<file path="config.mk">
export PLATFORM = asap7
export DESIGN_NAME = prng_sample_ctrl
export DESIGN_NICKNAME = d
export VERILOG_FILES = /design/src/rtl/prng_sample_ctrl.sv
export SDC_FILE = /design/constraint.sdc
export NUM_CORES = 1
export LEC_CHECK = 0
export BUFFER_PORTS_ARGS = -buffer_cell BUFx4_ASAP7_75t_R
export CAP_MARGIN = 20
export CELL_PAD_IN_SITES_DETAIL_PLACEMENT = 0
export CELL_PAD_IN_SITES_GLOBAL_PLACEMENT = 1
export CORE_MARGIN = 1.2
export CORE_UTILIZATION = 50
export CORNER = BC
export CTS_CLUSTER_DIAMETER = 10
export DETAILED_ROUTE_END_ITERATION = 16
export GPL_ROUTABILITY_DRIVEN = 1
export PLACE_DENSITY_LB_ADDON = 0.1
export SLEW_MARGIN = 10
export SYNTH_ARGS = -nofsm -noshare
export SYNTH_HDL_FRONTEND = slang
export SYNTH_SLANG_ARGS = --single-unit
</file>
<file path="constraint.sdc">
# times in ps, capacitances in fF
create_clock -name clk -period 470 [get_ports clk]
set_clock_uncertainty 10 [all_clocks]
set_input_delay 94 -clock clk [delete_from_list [all_inputs] [get_ports clk]]
set_output_delay 94 -clock clk [all_outputs]
set_load 2 [all_outputs]
</file>
<file path="src/rtl/prng_sample_ctrl.sv">
// Sample controller for the PRNG display: tick divider, button conditioning,
// an 8-deep sample history and a RUN/HOLD browser over that history.
module prng_sample_ctrl #(
  parameter logic [23:0] TICK_DIV = 24'd10_000_000
) (
  input  logic       clk,
  input  logic       reset,
  input  logic       ena,
  input  logic [7:0] rnd_byte,
  input  logic       btn_hold,
  input  logic       btn_step,
  output logic       tick_out,
  output logic [7:0] disp_byte,
  output logic [2:0] hist_idx,
  output logic       hold_led,
  output logic       buf_full
);
  localparam int unsigned CW    = 24;
  localparam int unsigned DW    = 8;
  localparam int unsigned DEPTH = 8;
  localparam int unsigned PW    = 3;
  localparam int unsigned FW    = 4;

  typedef enum logic {RUN = 1'b0, HOLD = 1'b1} state_t;

  state_t        state;
  logic [CW-1:0] div_cnt;
  logic          tick;
  logic [2:0]    hold_sync;
  logic [2:0]    step_sync;
  logic          hold_pulse;
  logic          step_pulse;
  logic [DW-1:0] mem [DEPTH];
  logic [PW-1:0] wr_ptr;
  logic [FW-1:0] fill;
  logic [PW-1:0] newest_ptr;
  logic [PW-1:0] step_idx;
  logic [PW-1:0] step_ptr;

  // Sample-rate divider; ena low parks it at zero.
  assign tick = ena && (div_cnt == TICK_DIV - 24'd1);

  always_ff @(posedge clk or posedge reset) begin
    if (reset) begin
      div_cnt <= '0;
    end else if (!ena || tick) begin
      div_cnt <= '0;
    end else begin
      div_cnt <= div_cnt + 24'd1;
    end
  end

  // Two synchronizer flops plus one history flop for rising-edge detection.
  always_ff @(posedge clk or posedge reset) begin
    if (reset) begin
      hold_sync <= '0;
      step_sync <= '0;
    end else begin
      hold_sync <= {hold_sync[1:0], btn_hold};
      step_sync <= {step_sync[1:0], btn_step};
    end
  end

  assign hold_pulse = hold_sync[1] & ~hold_sync[2];
  assign step_pulse = step_sync[1] & ~step_sync[2];

  // History age after a step wraps once it reaches the oldest stored sample.
  assign newest_ptr = wr_ptr - 3'd1;
  assign step_idx   = ({1'b0, hist_idx} == fill - 4'd1) ? 3'd0 : hist_idx + 3'd1;
  assign step_ptr   = newest_ptr - step_idx;

  // The LFSRs only advance while samples are being captured.
  assign tick_out = tick && (state == RUN);
  assign hold_led = (state == HOLD);
  assign buf_full = (fill == FW'(DEPTH));

  always_ff @(posedge clk or posedge reset) begin
    if (reset) begin
      state     <= RUN;
      wr_ptr    <= '0;
      fill      <= '0;
      hist_idx  <= '0;
      disp_byte <= '0;
      mem       <= '{default: '0};
    end else begin
      case (state)
        RUN: begin
          if (tick) begin
            mem[wr_ptr] <= rnd_byte;
            wr_ptr      <= wr_ptr + 3'd1;
            disp_byte   <= rnd_byte;
            if (fill != FW'(DEPTH)) begin
              fill <= fill + 4'd1;
            end
          end
          if (hold_pulse) begin
            state    <= HOLD;
            hist_idx <= '0;
          end
        end
        HOLD: begin
          if (hold_pulse) begin
            state     <= RUN;
            hist_idx  <= '0;
            disp_byte <= (fill == '0) ? '0 : mem[newest_ptr];
          end else if (step_pulse && (fill != '0)) begin
            hist_idx  <= step_idx;
            disp_byte <= mem[step_ptr];
          end
        end
        default: state <= RUN;
      endcase
    end
  end

endmodule

</file>
==> impl_metrics.csv, run 1 <==
group,metric,value,unit
outcome,status,"finished clean",
critical_path,r2r_cells,15,
clocking,cts_num_sinks,113,
cells_and_area,final_net_count,849,
clocking,cts_setup_buffers,0,
logic_synthesis,synth.avg_cell_area,0.1392,sq um
timing,grt_setup_unrepaired,"false",
clocking,cts_made_buffers,17,
timing,finalSetupViolations,0,
timing,fin_tns_setup,0,ps
global_route,m4_usage,2.592,%
logic_synthesis,netlist.area_leader.share,42.86,%
route,wl_m2,869,um
clocking,clock_path_buffers,2,
clocking,clock_latency,61,ps
timing,hold_viol_final,0,
logic_synthesis,yosysSeqAreaShare,42.86,%
global_route,grt_max_degree,58,
critical_path,arrival,480,ps
timing,finalCritPeriodShare,92.60,%
global_route,grt_pass1_wl,3391,um
clocking,clk_pin_slew_worst_paths,11,ps
placement,hpwlAfterDp,1542,um
critical_path,cp.required,515,ps
route,viasPerCell,7.459,
hold_path,hold_depth,1,
clocking,cts_max_level,4,
route,drtIter0Drc,215,
logic_synthesis,synth_cell_types,40,
global_route,grt.overflow.total,0,
route,wl_m4,206,um
placement,portBuffers,26,
logic_synthesis,synth.area.top_cells,"DFFASRHQNx1, NAND2x1, OA21x2",
critical_path,path_cells,"XOR2x2 -> OR3x1 -> AO222x2 -> OR2x2 -> NAND2x1 -> FAx1 -> AND2x2 -> OAI21x1 -> AND3x1 -> OAI22x1 -> BUFx3 -> OA22x2 -> AO221x1 -> OA211x2 -> OA22x2",
floorplan,die_h,16.54,um
logic_synthesis,ys_warn_count,1,
clocking,cts_root_buffer,"BUFx4",
power_and_ir_drop,power_leakage,0.06508,uW
timing,fin_hold_ws,22.46,ps
critical_path,reg2reg_slack,35,ps
critical_path,slowest_delay,59,ps
global_route,grtUsageTotal,9.590,%
route,wl_per_cell,2.258,um
logic_synthesis,yosys.area.top_type,"DFFASRHQNx1",
cells_and_area,layout-drive-gt1-share,29.52,%
floorplan,num_io_pins,27,
clocking,holdBufCountCts,0,
floorplan,start_util,51.50,%
placement,place_ws,43.08,ps
route,drt-total-wl,2143,um
critical_path,critPathMaxFanout,10,
critical_path,end_kind,"register",
hold_path,holdCritPathClass,"reg2reg",
critical_path,cp-start-kind,"register",
timing,slew_headroom,39.48,%
logic_synthesis,synthArstFlopShare,100.0,%
timing,fmax,2298,MHz
floorplan,rows,51,
critical_path,slowest_stage,"DFFASRHQNx1",
critical_path,critPathKind,"reg2reg",
logic_synthesis,synthCells,718,
floorplan,die_w,16.54,um
timing,worst_slack,34.78,ps
logic_synthesis,synth.top_cells.by_count,"DFFASRHQNx1, NAND2x1, OA21x2",
placement,routabilityCongestion,0.5957,
route,drc,0,
logic_synthesis,syn_area,99.95,sq um
timing,slew_viol_final,0,
timing,tightest_slew,193.7,ps
power_and_ir_drop,power,1140,uW
cells_and_area,fin_area,113.1,sq um
global_route,use_m3,18.79,%
placement,placed_area,107.7,sq um
global_route,grt_pass1_vias,6369,
global_route,m2_usage,23.69,%
timing,fin_crit,435.2,ps
route,ant_nets,0,
cells_and_area,area_growth,13.13,%
critical_path,reg2reg_from,"hist_idx[1]",
route,firstDrtPassIters,4,
floorplan,core_area,194.1,sq um
logic_synthesis,ys.flop_type,"DFFASRHQNx1",
critical_path,r2r-end,"disp_byte[6]",
floorplan,fp.dieArea,273.5,sq um
hold_path,holdPathEnd,"hold_sync[1]",
hold_path,min_from,"hold_sync[0]",
logic_synthesis,ys_ff_latch,113,
power_and_ir_drop,ir_worst_vdd,4.018,mV
clocking,cts_tree,"done",
critical_path,crit_top_cell,"OA22x2",
route,dr_wl_m3,1039,um
cells_and_area,fillCellCount,1076,
cells_and_area,diodes,0,
power_and_ir_drop,power_density,10080,nW/um^2
logic_synthesis,yosysMostFrequentCell,"DFFASRHQNx1",
job,maxCapViolCount,0,
clocking,post_cts_resized,0,
route,via_count,7079,
global_route,busiest_layer,"M2",
==> per-stage QoR <==
stage | instances | util, %
after floorplan | 830 | -
after global placement | 918 | 55.48
after detailed placement | 918 | 55.48
after CTS | 949 | 58.26
after global routing | 949 | 58.26
final | 949 | 58.26
==> report_power, final <==
part / total, uW / internal, uW / leakage [uW] / switching [uW]
Combinational: 388 / 187 / 0.0473 / 201
Sequential: 300 / 284 / 0.0128 / 15.9
Clock: 452 / 295 / 0.00498 / 157
==> per-layer routing <==
metal | vias up | part of all wire [%]
M4 | 27 | 9.6
M6 | 0 | 0
M7 | - | 0
M5 | 0 | 1.3
M3 | 388 | 48
M1 | 2596 | -
M2 | 4068 | 41
==> sequential cells by signal, summed over array words and instances (netlist names) <==
signal,count
fill,4
step_sync,3
wr_ptr,3
hold_sync,3
div_cnt,24
mem,64
hist_idx,3
hold_led,1
disp_byte,8
==> worst max-delay path by stage <==
stage	startpoint	to	depth (start not counted)
3_5_place_dp	hist_idx[1]	disp_byte[6]	15
5_1_grt	hist_idx[1]	disp_byte[6]	15
2_1_floorplan	hist_idx[1]	disp_byte[1]	16
4_1_cts	hist_idx[1]	disp_byte[6]	15
3_3_place_gp	hist_idx[1]	disp_byte[6]	15
6_report	hist_idx[1]	disp_byte[6]	15
==> critical path, delay by kind of cell (launching register included) <==
family,cells,cell delay [ps]
compound gates,7,156
flops,1,59
xor+xnor,1,32
fa+ha+maj,1,29
simple gates,5,106
buf+inv,1,32
==> cell type report <==
type / count / area, sq um / area share (%)
Clock buffer: 25 / 4.899 / 4.333
Timing Repair Buffer: 38 / 3.762 / 3.327
Inverter: 68 / 3.033 / 2.682
Tap cell: 102 / 2.974 / 2.631
Sequential cell: 113 / 42.84 / 37.89
Multi-Input combinational cell: 484 / 50.13 / 44.33
Clock inverter: 6 / 0.4957 / 0.4384
Tie cell: 113 / 4.943 / 4.371
==> cells by family after synthesis <==
logic type | Yosys count | share of synthesized area, %
other | 1 | 0.04376
AO/OA/AOI/OAI | 231 | 25.81
adder cells (fa/ha/maj) | 2 | 0.3355
flip-flops | 113 | 42.86
AND/OR/NAND/NOR | 233 | 21.12
buffers and inverters | 120 | 6.944
XOR/XNOR | 18 | 2.888
==> placed cells by master (no fill, tap or decap), types with 4 or more instances in the layout <==
cell type and n:
INVx1 66, OA211x2 36, BUFx4 27, OR2x2 10
TIEHIx1 113, AO32x1 12, AND3x1 29, AOI211x1 11
OA21x2 72, AOI21x1 8, OAI21x1 9, XOR2x2 10
OR4x1 5, NAND2x1 108, AND2x2 26, AO221x1 13
BUFx3 11, OR3x1 28, BUFx10 16, NOR2x1 11
OR5x1 4, AO21x1 59, XNOR2x2 8, DFFASRHQNx1 113
BUFx12 4
Power figures use the tool's default switching activity.
==> run 2: changes to the inputs <==
--- a/config.mk
+++ b/config.mk
@@ -7,10 +7,10 @@
 export LEC_CHECK = 0
 export BUFFER_PORTS_ARGS = -buffer_cell BUFx4_ASAP7_75t_R
 export CAP_MARGIN = 20
-export CELL_PAD_IN_SITES_DETAIL_PLACEMENT = 0
-export CELL_PAD_IN_SITES_GLOBAL_PLACEMENT = 1
+export CELL_PAD_IN_SITES_DETAIL_PLACEMENT = 2
+export CELL_PAD_IN_SITES_GLOBAL_PLACEMENT = 2
 export CORE_MARGIN = 1.2
-export CORE_UTILIZATION = 50
+export CORE_UTILIZATION = 43
 export CORNER = BC
 export CTS_CLUSTER_DIAMETER = 10
 export DETAILED_ROUTE_END_ITERATION = 16
==> impl_metrics.csv, run 2 (synthesized netlist as in run 1, its figures left out) <==
group,metric,value,unit
outcome,status,"finished clean",
placement,routabilityCongestion,0.5939,
timing,finalSetupViolations,0,
power_and_ir_drop,swShare,34.50,%
floorplan,start_util,44.35,%
clocking,cts_root_buffer,"BUFx4",
timing,slew_headroom,40.02,%
route,drtIter0Drc,216,
timing,hold_viol_final,0,
floorplan,die_w,17.65,um
route,drt-total-wl,2551,um
critical_path,slowest_delay,60,ps
power_and_ir_drop,seq_power_share,26.7,%
hold_path,holdCritPathClass,"reg2reg",
route,ant_nets,0,
floorplan,rows,55,
clocking,cts_setup_buffers,0,
critical_path,cp.required,505,ps
timing,fin_tns_setup,0,ps
clocking,holdBufCountCts,0,
route,firstDrtPassIters,4,
route,via_count,7314,
clocking,clock_latency,63,ps
timing,grt_setup_unrepaired,"false",
global_route,grt_max_degree,114,
route,drc,0,
cells_and_area,layout-drive-gt1-share,29.52,%
floorplan,fp.dieArea,311.3,sq um
cells_and_area,area_growth,12.90,%
critical_path,critPathKind,"reg2reg",
cells_and_area,largest_register,"mem",
cells_and_area,layout_common_cells,"DFFASRHQNx1, TIEHIx1, NAND2x1",
cells_and_area,top_regs,"mem: 64 flops, div_cnt: 24 flops, disp_byte: 8 flops",
power_and_ir_drop,ir_worst_vdd,3.262,mV
route,viasPerCell,7.643,
cells_and_area,largest_reg_flops,64,
global_route,grtUsageTotal,10.17,%
power_and_ir_drop,internal-power,736.1,uW
power_and_ir_drop,comb_power_share,35.3,%
clocking,cts_num_sinks,113,
critical_path,slowest_stage,"DFFASRHQNx1",
timing,fmax,2183,MHz
cells_and_area,fillCellCount,1499,
global_route,grt_pass1_vias,6933,
critical_path,arrival,493,ps
global_route,grt_pass1_wl,3930,um
power_and_ir_drop,clkPwrFrac,38.0,%
critical_path,end_kind,"register",
placement,hpwlAfterDp,1790,um
power_and_ir_drop,p_switching,387.8,uW
job,maxCapViolCount,0,
timing,fin_hold_ws,21.22,ps
timing,tightest_slew,191.9,ps
floorplan,num_io_pins,27,
critical_path,path_cells,"XOR2x2 -> OR3x1 -> AO222x2 -> OR2x2 -> NAND2x1 -> FAx1 -> AND2x2 -> OAI21x1 -> AND3x1 -> OA211x2 -> OR2x2 -> AO221x1 -> OA211x2 -> OA211x2",
floorplan,die_h,17.65,um
clocking,cts_tree,"done",
timing,finalCritPeriodShare,97.47,%
critical_path,crit_top_cell,"OA211x2",
global_route,grt.overflow.total,0,
placement,portBuffers,26,
clocking,cts_made_buffers,17,
clocking,clock_path_buffers,2,
cells_and_area,fin_area,112.8,sq um
placement,placed_area,107.8,sq um
clocking,post_cts_resized,0,
cells_and_area,diodes,0,
power_and_ir_drop,power_leakage,0.06456,uW
critical_path,cp-start-kind,"register",
timing,slew_viol_final,0,
clocking,cts_max_level,4,
cells_and_area,final_net_count,848,
power_and_ir_drop,power_density,9961,nW/um^2
critical_path,critPathMaxFanout,18,
route,wl_per_cell,2.666,um
clocking,clk_pin_slew_worst_paths,11,ps
floorplan,core_area,225.3,sq um
timing,fin_crit,458.1,ps
run 2: cell count changes in the layout (fill, tap and decap cells not counted):
cell    delta
INVx3      +3
BUFx12     -2
BUFx3      -1
BUFx2      +2
BUFx8      -1
INVx5      -1
run 2: worst max-delay path, delay by kind of cell, from the launching register on:
kind	cells	cell delay [ps]
AOI/OAI and AO/OA	6	156
xor gates and xnor gates	1	34
and+or+nand+nor	6	143
DFF	1	60
adders and majority gates	1	31
run 2: stage by stage:
step / util [%] / total power [uW] / worst slack [ps] / cells
after floorplan: - / 630.9 / 52.87 / 830
after global placement: 47.85 / 691.7 / 35.83 / 925
after detailed placement: 47.85 / 700.5 / 21.84 / 925
after CTS: 50.07 / 1126 / 15.87 / 957
after global routing: 50.07 / 1159 / 3.514 / 957
final: 50.07 / 1124 / 11.87 / 957
run 2: layer usage:
layer	up-vias	global-route usage [%]	routed length (um)
M3	374	21.28	1291
M2	4312	24.42	1040
M5	0	1.802	29
M4	33	1.955	189
M6	0	0	0
M1	2595	-	-
M7	-	0	0
run 2: final timing paths:
path                         startpoint            to  slack, ps  cells after the start
setup / recovery            hist_idx[1]  disp_byte[1]         12                     14
max in group asynchronous         reset   hist_idx[1]        335                      3
min in group asynchronous         reset       mem[23]         61                      3
hold / removal             step_sync[0]  step_sync[1]         21                      1
hold reg to reg            step_sync[0]  step_sync[1]         21                      1
setup reg to reg            hist_idx[1]  disp_byte[1]         12                     14
run 2: power groups by stage:
stage	sequential [uW]	combinational, uW	clock (uW)
2_1_floorplan	299	332	0
3_3_place_gp	305	387	0
3_5_place_dp	306	395	0
4_1_cts	300	397	429
5_1_grt	301	415	443
6_report	300	397	427
run 2: cell type report:
cell class,count,area [sq um],share of cell area [%]
clock inverter,8,0.6124,0.5427
inverter,68,3.033,2.688
timing repair buffer,37,3.674,3.256
tie,113,4.943,4.380
clock buffer,24,4.403,3.902
sequential,113,42.84,37.96
multi-input combinational,484,50.13,44.42
tap,110,3.208,2.843
